File: src/rtl/mem_ctrl_if.sv
// Pipeline-side bundle of the memory control unit: the fetch byte port,
// the MEM-stage access port and the stall request towards ctrl.
interface mem_ctrl_if;
   // fetch port
   logic        if_req_i;
   logic [31:0] if_addr_i;
   logic [7:0]  if_data_o;
   // MEM-stage port
   logic        mem_req_i;
   logic        mem_we_i;
   logic [1:0]  mem_len_i;
   logic [31:0] mem_addr_i;
   logic [31:0] mem_wdata_i;
   logic [31:0] mem_rdata_o;
   logic        mem_done_o;
   // stall request to ctrl
   logic        stall_req_o;

   modport master (
      output if_req_i, if_addr_i,
      output mem_req_i, mem_we_i, mem_len_i, mem_addr_i, mem_wdata_i,
      input  if_data_o, mem_rdata_o, mem_done_o, stall_req_o
   );

   modport slave (
      input  if_req_i, if_addr_i,
      input  mem_req_i, mem_we_i, mem_len_i, mem_addr_i, mem_wdata_i,
      output if_data_o, mem_rdata_o, mem_done_o, stall_req_o
   );
endinterface

File: src/rtl/mem_ctrl.sv
// Memory control unit: shares one byte-wide single-port RAM between the
// fetch port (pure passthrough) and the MEM-stage port, which is sequenced
// one byte per cycle by a small FSM. MEM always wins; fetch is stalled.
module mem_ctrl #(
   parameter int ADDR_W = 32
) (
   input  logic              clk,
   input  logic              rst,
   mem_ctrl_if.slave         bus,
   input  logic [7:0]        ram_din_i,
   output logic [ADDR_W-1:0] ram_addr_o,
   output logic              ram_wr_o,
   output logic [7:0]        ram_dout_o
);

   typedef enum logic [1:0] {IDLE, ACCESS, LAST, DONE} state_t;

   state_t      state_q, state_d;
   logic [1:0]  cnt_q, cnt_d;       // byte index within the access
   logic [1:0]  last_q, last_d;     // index of the final byte (n-1)
   logic [31:0] addr_q, addr_d;
   logic [31:0] wdata_q, wdata_d;
   logic [31:0] rdata_q, rdata_d;
   logic        we_q, we_d;
   logic        done_q, done_d;
   logic        stall;
   logic [31:0] byte_addr;
   logic [1:0]  prev_idx;

   assign byte_addr = addr_q + {30'd0, cnt_q};
   // read data lags its address by one cycle, so ACCESS captures the previous byte
   assign prev_idx  = cnt_q - 2'd1;

   assign bus.if_data_o   = ram_din_i;
   assign bus.mem_rdata_o = rdata_q;
   assign bus.mem_done_o  = done_q;
   assign bus.stall_req_o = stall;

   // state and datapath registers, cleared asynchronously
   always_ff @(posedge clk or posedge rst) begin
      if (rst) begin
         state_q <= IDLE;
         cnt_q   <= 2'd0;
         last_q  <= 2'd0;
         addr_q  <= 32'd0;
         wdata_q <= 32'd0;
         rdata_q <= 32'd0;
         we_q    <= 1'b0;
         done_q  <= 1'b0;
      end else begin
         state_q <= state_d;
         cnt_q   <= cnt_d;
         last_q  <= last_d;
         addr_q  <= addr_d;
         wdata_q <= wdata_d;
         rdata_q <= rdata_d;
         we_q    <= we_d;
         done_q  <= done_d;
      end
   end

   // next-state, RAM mux, byte sequencing and stall decode
   always_comb begin
      state_d    = state_q;
      cnt_d      = cnt_q;
      last_d     = last_q;
      addr_d     = addr_q;
      wdata_d    = wdata_q;
      rdata_d    = rdata_q;
      we_d       = we_q;
      stall      = 1'b0;
      ram_addr_o = bus.if_req_i ? bus.if_addr_i[ADDR_W-1:0] : '0;
      ram_wr_o   = 1'b0;
      ram_dout_o = 8'h00;

      case (state_q)
         IDLE: begin
            stall = bus.mem_req_i;
            if (bus.mem_req_i) begin
               addr_d  = bus.mem_addr_i;
               wdata_d = bus.mem_wdata_i;
               we_d    = bus.mem_we_i;
               cnt_d   = 2'd0;
               case (bus.mem_len_i)
                  2'b00:   last_d = 2'd0;
                  2'b01:   last_d = 2'd1;
                  default: last_d = 2'd3;
               endcase
               if (!bus.mem_we_i) begin
                  rdata_d = 32'd0;
               end
               state_d = ACCESS;
            end
         end
         ACCESS: begin
            stall      = 1'b1;
            ram_addr_o = byte_addr[ADDR_W-1:0];
            ram_wr_o   = we_q;
            ram_dout_o = wdata_q[{cnt_q, 3'b000} +: 8];
            if (!we_q && (cnt_q != 2'd0)) begin
               rdata_d[{prev_idx, 3'b000} +: 8] = ram_din_i;
            end
            if (cnt_q == last_q) begin
               state_d = we_q ? DONE : LAST;
            end else begin
               cnt_d = cnt_q + 2'd1;
            end
         end
         LAST: begin
            stall      = 1'b1;
            ram_addr_o = addr_q[ADDR_W-1:0];
            rdata_d[{last_q, 3'b000} +: 8] = ram_din_i;
            state_d    = DONE;
         end
         DONE: begin
            state_d = IDLE;
         end
         default: begin
            state_d = IDLE;
         end
      endcase

      done_d = (state_d == DONE);
   end

endmodule

File: src/flat_wrapper.sv
// flat-port wrapper written by rule: the top's interface ports become plain ports
module mem_ctrl_flat 
#(
   parameter int ADDR_W = 32
)
  (clk, rst, ram_din_i, ram_addr_o, ram_wr_o, ram_dout_o, bus_if_req_i, bus_if_addr_i, bus_mem_req_i, bus_mem_we_i, bus_mem_len_i, bus_mem_addr_i, bus_mem_wdata_i, bus_if_data_o, bus_mem_rdata_o, bus_mem_done_o, bus_stall_req_o);
  mem_ctrl_if bus_i ();
  input  logic clk;
  input  logic rst;
  input  logic [7:0] ram_din_i;
  output logic [ADDR_W-1:0] ram_addr_o;
  output logic ram_wr_o;
  output logic [7:0] ram_dout_o;
  input wire logic [$bits(bus_i.if_req_i)-1:0] bus_if_req_i;
  input wire logic [$bits(bus_i.if_addr_i)-1:0] bus_if_addr_i;
  input wire logic [$bits(bus_i.mem_req_i)-1:0] bus_mem_req_i;
  input wire logic [$bits(bus_i.mem_we_i)-1:0] bus_mem_we_i;
  input wire logic [$bits(bus_i.mem_len_i)-1:0] bus_mem_len_i;
  input wire logic [$bits(bus_i.mem_addr_i)-1:0] bus_mem_addr_i;
  input wire logic [$bits(bus_i.mem_wdata_i)-1:0] bus_mem_wdata_i;
  output wire logic [$bits(bus_i.if_data_o)-1:0] bus_if_data_o;
  output wire logic [$bits(bus_i.mem_rdata_o)-1:0] bus_mem_rdata_o;
  output wire logic [$bits(bus_i.mem_done_o)-1:0] bus_mem_done_o;
  output wire logic [$bits(bus_i.stall_req_o)-1:0] bus_stall_req_o;
  assign bus_i.if_req_i = bus_if_req_i;
  assign bus_i.if_addr_i = bus_if_addr_i;
  assign bus_i.mem_req_i = bus_mem_req_i;
  assign bus_i.mem_we_i = bus_mem_we_i;
  assign bus_i.mem_len_i = bus_mem_len_i;
  assign bus_i.mem_addr_i = bus_mem_addr_i;
  assign bus_i.mem_wdata_i = bus_mem_wdata_i;
  assign bus_if_data_o = bus_i.if_data_o;
  assign bus_mem_rdata_o = bus_i.mem_rdata_o;
  assign bus_mem_done_o = bus_i.mem_done_o;
  assign bus_stall_req_o = bus_i.stall_req_o;
  mem_ctrl #(.ADDR_W(ADDR_W)) u_core (.clk(clk), .rst(rst), .bus(bus_i), .ram_din_i(ram_din_i), .ram_addr_o(ram_addr_o), .ram_wr_o(ram_wr_o), .ram_dout_o(ram_dout_o));
endmodule
File: config.mk
export PLATFORM = ihp-sg13g2
export DESIGN_NAME = mem_ctrl_flat
export DESIGN_NICKNAME = d
export VERILOG_FILES = /design/src/rtl/mem_ctrl_if.sv /design/src/rtl/mem_ctrl.sv /design/src/flat_wrapper.sv
export SDC_FILE = /design/constraint.sdc
export NUM_CORES = 1
export LEC_CHECK = 0
export BUFFER_PORTS_ARGS = -buffer_cell sg13g2_buf_1
export CORE_UTILIZATION = 53
export CTS_BUF_LIST = sg13g2_buf_8 sg13g2_buf_16
export DETAILED_ROUTE_END_ITERATION = 10
export GPL_ROUTABILITY_DRIVEN = 0
export PLACE_DENSITY = 0.87
export SYNTH_ARGS = -nofsm -noshare
export SYNTH_HDL_FRONTEND = slang
export SYNTH_SLANG_ARGS = --single-unit
File: constraint.sdc
create_clock -name clk -period 2.6 [get_ports clk]
set_input_delay 0.13 -clock clk [delete_from_list [all_inputs] [get_ports clk]]
set_output_delay 0.13 -clock clk [all_outputs]
set_load 0.02 [all_outputs]
==> results of run 1 <==
[registers in the layout, summed over array words and instances (netlist names)]
| signal | flops |
|---|---|
| u_core.addr_q | 32 |
| u_core.bus.mem_rdata_o | 32 |
| u_core.wdata_q | 32 |
| u_core.cnt_q | 2 |
| u_core.last_q | 2 |
| u_core.state_q | 2 |
| u_core.bus.mem_done_o | 1 |
| u_core.we_q | 1 |
[layout make-up]
| type | count | share of cell area (%) |
|---|---|---|
| Clock buffer | 17 | 6.00 |
| Clock inverter | 8 | 0.349 |
| Inverter | 40 | 1.74 |
| Multi-Input combinational cell | 354 | 36.2 |
| Sequential cell | 104 | 40.8 |
| Timing Repair Buffer | 254 | 14.9 |
[per-stage QoR]
stage	worst slack [ns]	total power, mW	hold slack (ns)	instance area, um2
floorplan	0.474	5.61	0.241	10500
global placement	0.857	6.21	0.304	11700
detailed placement	0.765	6.35	0.306	11700
CTS	0.432	7.76	0.00430	12400
global route	0.269	8.12	0.00270	12500
finish	0.423	7.74	0.0247	12500
[worst max-delay path by stage]
stage,from,end,cells past startpoint
after CTS,u_core.cnt_q[0],ram_addr_o[30],9
after detailed placement,u_core.cnt_q[0],ram_addr_o[24],9
final,u_core.cnt_q[0],ram_addr_o[30],9
after global routing,u_core.cnt_q[0],ram_addr_o[30],9
after floorplan,rst,u_core.addr_q[0],1
after global placement,u_core.cnt_q[0],ram_addr_o[23],9
[cell families after synthesis]
logic type,share of synthesized area [%]
xor+xnor,4.72
buf+inv,8.15
simple gates,13.9
compound gates,9.84
mux,14.7
flops,48.7
[cells in the mapped netlist (all sizes together)]
master	number
buf	60
xnor2	23
mux4	8
a21o	5
nor2b	3
mux2	68
dfrbpq	104
a22oi	40
or3	3
or2	4
nand2b	10
o21ai	34
and4	1
nand3b	1
inv	40
a21oi	24
nand3	40
xor2	11
or4	1
nor2	12
and3	3
nand2	18
nor3	8
nor4	13
and2	11
nand4	13
[repair_timing]
action / 4_1_cts / 5_1_grt
hold buffers: 0 / 2
endpoints found under the hold margin: 0 / 2
resized for setup: 0 / 0
setup buffers: 0 / 0
[critical path: stages (launching register included)]
cell,delay (ns)
dfrbpq_1,0.24
buf_1,0.20
nand3_1,0.13
a21o_1,0.21
buf_1,0.19
buf_1,0.23
nor4_2,0.19
xnor2_1,0.10
o21ai_1,0.12
buf_1,0.16
[metal layers]
layer / track usage, % / part of all wire (%)
Metal3: 15.6 / 43
Metal4: 0.689 / 6.0
Metal2: 26.3 / 51
Metal5: 0 / 0.054
[power groups by stage]
| stage | clock network (mW) | registers [mW] | logic, mW |
|---|---|---|---|
| floorplan | 0 | 3.58 | 2.03 |
| global placement | 0 | 3.57 | 2.64 |
| detailed placement | 0 | 3.61 | 2.74 |
| CTS | 1.40 | 3.60 | 2.76 |
| global route | 1.47 | 3.66 | 2.98 |
| finish | 1.39 | 3.60 | 2.76 |
==> flow_summary.toml, run 1 <==
[run_status]
outcome = "finished, violations left"
violations = "max-fanout violations"

[global_route]
first_global_vias = 5125
grt-ovfl-total = 0
track_usage_pct = 10.3
grt_pass1_wl_mm = 36.0
grt_max_degree = 17
antenna_found_initial = 0

[routing]
routed_wl_mm = 23.9
initialDrtViolationCount = 283
avgViaCountPerCell = 6.47
vias = 5027
wl_metal3_mm = 10.2
drc = 0
routedWlPerCell_um = 30.7
wl_metal4_mm = 1.42
wl_metal2_mm = 12.2
ant_nets = 0
drtPass1Iterations = 4

[place]
portBuffers = 193
placedCellCount = 750
hpwl_mm = 19.5

[die]
tapCellCount = 0
ios = 194
start_util_pct = 54.8
die_w_um = 175
die_h_um = 175
core_um2 = 19100
dieArea_um2 = 30800
rows = 36

[power]
p_clk_share_pct = 17.9
power_density_nw_per_um2 = 620
intPower_mw = 5.32
ir_drop_v = 0.0123
comb_power_share_pct = 35.6
switching_share_pct = 31.3
seqPwrFrac_pct = 46.5
p_sw_mw = 2.43
p_leak_nw = 504

[critical_path]
cp.arrival_ns = 2.05
path_class = "reg -> out"
reg2reg_depth = 7
startpoint_type = "flip-flop"
worstSetupEndpointType = "output pin"
rr_endpoint = "u_core.bus.mem_rdata_o[0]"
reg2reg_from = "u_core.state_q[0]"
cp_data_required_time_ns = 2.47
path_max_fanout = 8
r2r_slack_ns = 0.95

[hold_path]
whs_path_depth = 2
min-delay-start = "bus_mem_wdata_i[4]"
holdPathEnd = "u_core.wdata_q[4]"
min_path_type = "in -> reg"

[final_layout]
multi_input_area_um2 = 4510
final_common_cell = "buf_1"
layout_common_cells = "252 x buf_1, 104 x dfrbpq_1, 68 x mux2_1, 48 x inv_1"
layout.cells.non_filler = 777
area_growth_pct = 19.3
n_antenna_cell = 0
drive_gt1_share_pct = 4.25
register_area_um2 = 5090
fin_util_pct = 65.4
nNetsFinal = 882
fill_cells = 871

[sta]
fmax_ghz = 0.459
setup_viol = 0
post-route-period-util_pct = 83.7
drv_fanout = 1
worst_slew_pin_slew_ns = 0.423
clock_skew_ns = 0.00374
slew_headroom_pct = 83.1
post-route-min-period_ns = 2.18
slew_viol_final = 0
grt_setup_unrepaired = "false"
timing.setup.tns_ns = 0
hold_violations = 0

[synthesis]
synth_cells = 558
syn-num-nets = 669
synth_top_area_share_pct = 48.7
synth_seq_cells = 104
yosysWarningCount = 1
yosysSeqAreaShare_pct = 48.7
yosys.area.top_type = "dfrbpq_1"
yosysUniqueCellTypes = 33
avgSynthCellArea_um2 = 18.7
ys_top_cells_by_area = "dfrbpq_1 49%, mux2_1 12%, a22oi_1 4.1%, nand3_1 3.5%, xnor2_1 3.2%"
netlist_area_um2 = 10500

[clock_network]
cts_tree = "built"
cts_max_level = 4
cts_buffers = 17
clk_latency_ns = 0.29
ctsRootBufferMaster = "buf_8"
clockBufferDepth = 2
clock-sinks = 104
clk_pin_slew_ns = 0.03

[flow_run]
cap_violations = 0
(Power assumes the default switching activity.)
==> run 2, diff against run 1 <==
- clock period: 2.6 -> 2.09 ns (I/O delays scaled with it)
==> flow_summary.toml, run 2 (same netlist as run 1, synthesis figures left out) <==
[sta]
slew_headroom_pct = 83.1
timing.setup.tns_ns = 0
hold_violations = 0
drv_fanout = 1
setup_viol = 0
slew_viol_final = 0
post-route-min-period_ns = 1.93
post-route-period-util_pct = 92.2
worst_slew_pin_slew_ns = 0.423
clock_skew_ns = 0.0133
fmax_ghz = 0.519
grt_setup_unrepaired = "false"

[global_route]
first_global_vias = 5272
grt_pass1_wl_mm = 37.8
track_usage_pct = 10.8
grt_max_degree = 17
antenna_found_initial = 0
grt-ovfl-total = 0

[critical_path]
cpMaxStageDelayCell = "or2_1"
path_class = "reg -> out"
cp.arrival_ns = 1.82
path_max_fanout = 8
cp_data_required_time_ns = 1.99
worst_path_most_repeated_cell = "buf_1"
startpoint_type = "flip-flop"
slowest_delay_ns = 0.26
worstSetupEndpointType = "output pin"
crit_path_cell_trace = "nand3b_1, or2_1, buf_1, nor4_2, xnor2_1, a21oi_1, buf_1"

[final_layout]
drive_gt1_share_pct = 4.48
register_area_um2 = 5090
final_common_cell = "buf_1"
layout_common_cells = "250 x buf_1, 104 x dfrbpq_1, 68 x mux2_1, 50 x dlygate4sd3_1, 47 x inv_1"
layout.cells.non_filler = 826
area_growth_pct = 26.9
fill_cells = 825
nNetsFinal = 931
multi_input_area_um2 = 4510
n_antenna_cell = 0

[run_status]
violations = "max-fanout violations"
outcome = "finished, violations left"

[die]
tapCellCount = 0
die_w_um = 175
core_um2 = 19100
dieArea_um2 = 30800
ios = 194
rows = 36
die_h_um = 175
start_util_pct = 54.8

[hold_path]
min_path_type = "in -> reg"

[routing]
wl_metal4_mm = 1.15
ant_nets = 0
drtPass1Iterations = 5
top_layer = "Metal5"
initialDrtViolationCount = 240
wl_metal2_mm = 13.4
drc = 0
wl_metal3_mm = 10.5
avgViaCountPerCell = 6.33
routedWlPerCell_um = 30.3
routed_wl_mm = 25.0
vias = 5228

[clock_network]
ctsRootBufferMaster = "buf_8"
clk_pin_slew_ns = 0.03
cts_buffers = 17
cts_max_level = 4
clock-sinks = 104
cts_tree = "built"
postCtsSetupBuffers = 0
clk_latency_ns = 0.30
cts_resized = 0
clockBufferDepth = 2

[power]
ir_drop_v = 0.00873
p_leak_nw = 468
power_density_nw_per_um2 = 732

[place]
portBuffers = 193
placedCellCount = 751
hpwl_mm = 19.2

[flow_run]
cap_violations = 0
run 2: timing repair:
action                                  in CTS  in global routing
hold endpoints to repair                    45                  5
hold buffers                                45                  5
endpoints found under the setup margin       0                  0
run 2: where the power goes:
part / internal [mW] / total [mW] / switching, mW
Sequential: 3.99 / 4.48 / 0.491
Clock: 1.16 / 1.73 / 0.572
Combinational: 1.52 / 3.51 / 1.99
run 2: metrics by stage:
step | worst slack, ns | utilization (%) | hold slack [ns] | area [um2] | power, mW
finish | 0.163 | 69.6 | 0.0144 | 13300 | 9.72
floorplan | 0.855 | - | 0.215 | 10500 | 6.97
CTS | 0.178 | 69.2 | 0.000552 | 13200 | 9.71
detailed placement | 0.505 | 61.2 | 0.280 | 11700 | 7.89
global route | 0.0167 | 69.6 | 0.00498 | 13300 | 10.2
global placement | 0.591 | 61.2 | 0.278 | 11700 | 7.73
run 2: layout make-up:
| class | count | share of cell area, % |
|---|---|---|
| flip-flops and latches | 104 | 38.4 |
| multi-input cells | 354 | 34.0 |
| repair buffers | 303 | 20.0 |
| clock buffers | 17 | 5.64 |
| clock inverters | 8 | 0.328 |
| inverters | 40 | 1.65 |
run 2: worst max-delay path, delay by kind of cell, from the launching register on:
kind / cells / cell delay [ns]
flops: 1 / 0.24
simple gates: 3 / 0.70
xor+xnor: 1 / 0.13
compound gates: 1 / 0.10
buf+inv: 2 / 0.36
run 2: per-layer routing:
metal	global-route usage, %	up-vias
Metal5	0	-
Metal1	-	2576
Metal2	28.9	2460
Metal4	0.308	2
Metal3	15.6	190
run 2: final timing paths:
check	from	end	slack [ns]	cells after the start
min in group asynchronous	rst	u_core.wdata_q[21]	0.19	3
min	bus_mem_wdata_i[26]	u_core.wdata_q[26]	0.01	2
max in group asynchronous	rst	u_core.bus.mem_rdata_o[24]	1.37	5
max reg2reg	u_core.state_q[1]	u_core.bus.mem_rdata_o[21]	0.57	6
max	u_core.state_q[1]	ram_addr_o[28]	0.16	7
min reg2reg	u_core.last_q[0]	u_core.last_q[0]	0.29	2
==> run 3, diff against run 2 <==
- SETUP_SLACK_MARGIN: not set -> 0.5
==> flow_summary.toml, run 3 (same netlist as run 1, synthesis figures left out) <==
[routing]
drtPass1Iterations = 4
vias = 5650
ant_nets = 0
routedWlPerCell_um = 31.0
avgViaCountPerCell = 6.41
drc = 0
initialDrtViolationCount = 345
routed_wl_mm = 27.3

[clock_network]
clockBufferDepth = 2
cts_max_level = 4
clock-sinks = 104
clk_latency_ns = 0.30
clk_pin_slew_ns = 0.03
cts_tree = "built"
ctsRootBufferMaster = "buf_8"
cts_buffers = 17

[place]
portBuffers = 193
placedCellCount = 751
dpl_cell_area_um2 = 11700
hpwl_mm = 19.2

[sta]
post-route-min-period_ns = 1.78
hold_violations = 0
slew_viol_final = 0
fmax_ghz = 0.562
worst_slew_pin_slew_ns = 0.417
setup_viol = 0
drv_fanout = 1
clock_skew_ns = 0.0153
post-route-period-util_pct = 85.2
slew_headroom_pct = 83.4
grt_setup_unrepaired = "true"
timing.setup.tns_ns = 0

[die]
dieArea_um2 = 30800
ios = 194
die_w_um = 175
rows = 36
die_h_um = 175
start_util_pct = 54.8
tapCellCount = 0
core_um2 = 19100

[critical_path]
reg2reg_from = "u_core.state_q[0]"
cp.arrival_ns = 1.68
worstSetupEndpointType = "output pin"
r2r_slack_ns = 0.58
worst_path_most_repeated_cell = "buf_2"
cpMaxStageDelayCell = "or3_1"
startpoint_type = "flip-flop"
slowest_delay_ns = 0.26
cp_data_required_time_ns = 1.99
reg2reg_depth = 7
path_class = "reg -> out"
path_max_fanout = 4
rr_endpoint = "u_core.bus.mem_rdata_o[4]"
crit_path_cell_trace = "nand4_1, or3_1, buf_1, buf_2, nor3_2, a21o_1, nand3_1, buf_2"

[power]
total_power_mw = 10.2
p_leak_nw = 440
p_sw_mw = 3.23
ir_drop_v = 0.0135
p_clk_share_pct = 16.9
intPower_mw = 7.02
switching_share_pct = 31.5
seqPwrFrac_pct = 43.7
comb_power_share_pct = 39.4
power_density_nw_per_um2 = 727

[final_layout]
layout.cells.non_filler = 882
fill_cells = 743
final_common_cell = "buf_1"
area_growth_pct = 34.7
drive_gt1_share_pct = 13.9
final_area_um2 = 14100
register_area_um2 = 5130
nNetsFinal = 987
layout_common_cells = "249 x buf_1, 86 x dfrbpq_1, 68 x mux2_1, 50 x dlygate4sd3_1, 47 x inv_1"
n_antenna_cell = 0
multi_input_area_um2 = 4570

[flow_run]
cap_violations = 0

[run_status]
violations = "max-fanout violations"
outcome = "finished, violations left"

[global_route]
first_global_vias = 5410
grt_pass1_wl_mm = 39.2
antenna_found_initial = 0
grt-ovfl-total = 0
track_usage_pct = 11.2
grt_max_degree = 17

[hold_path]
min_path_type = "in -> reg"
whs_path_depth = 2
min-delay-start = "bus_mem_addr_i[4]"
holdPathEnd = "u_core.addr_q[4]"
## run 3: per-layer routing
layer	track usage (%)	vias to the layer above	routed length, um
Metal3	15.9	249	11000
Metal5	0	-	0
Metal2	30.5	2702	14700
Metal4	0.161	0	1590
Metal1	-	2699	-
## run 3: power by group through the flow
stage | clock [mW] | sequential [mW] | combinational (mW)
3_3_place_gp | 0 | 4.44 | 3.29
6_report | 1.74 | 4.48 | 4.03
4_1_cts | 1.75 | 4.46 | 3.68
2_1_floorplan | 0 | 4.45 | 2.52
3_5_place_dp | 0 | 4.49 | 3.40
5_1_grt | 1.83 | 4.55 | 4.32
## run 3: per-stage QoR
stage	setup slack, ns	utilization, %	hold WS, ns
finish	0.310	73.9	0.0116
detailed placement	0.505	61.2	0.280
CTS	0.489	70.9	0.000552
global placement	0.591	61.2	0.278
global route	0.218	73.9	0.00333
floorplan	0.855	-	0.215
## run 3: cell type report
class                      instances  share of cell area (%)
clock inverter                     8                   0.309
inverter                          40                    1.56
multi-input combinational        354                    32.4
sequential                       104                    36.4
clock buffer                      17                    5.32
timing repair buffer             359                    24.0
## run 3: how the worst max path moves through the flow
stage,start,to,depth (start not counted)
5_1_grt,u_core.addr_q[10],ram_addr_o[31],8
6_report,u_core.addr_q[10],ram_addr_o[31],8
4_1_cts,u_core.addr_q[10],ram_addr_o[21],7
3_5_place_dp,u_core.state_q[1],ram_addr_o[28],7
2_1_floorplan,u_core.state_q[1],ram_addr_o[27],9
3_3_place_gp,u_core.state_q[1],ram_addr_o[30],7
## run 3: worst max-delay path: cells and delay by family (launching register included)
family	cells	cell delay (ns)
buffers and inverters	3	0.32
DFF	1	0.21
and+or+nand+nor	4	0.70
AOI/OAI and AO/OA	1	0.14
## run 3: what timing repair did
item / in CTS / in global routing
hold buffers: 45 / 5
setup buffers: 24 / 32
hold endpoints to repair: 45 / 5
gates resized for setup: 49 / 45
endpoints found under the setup margin: 36 / 34
pin swaps: 21 / 44
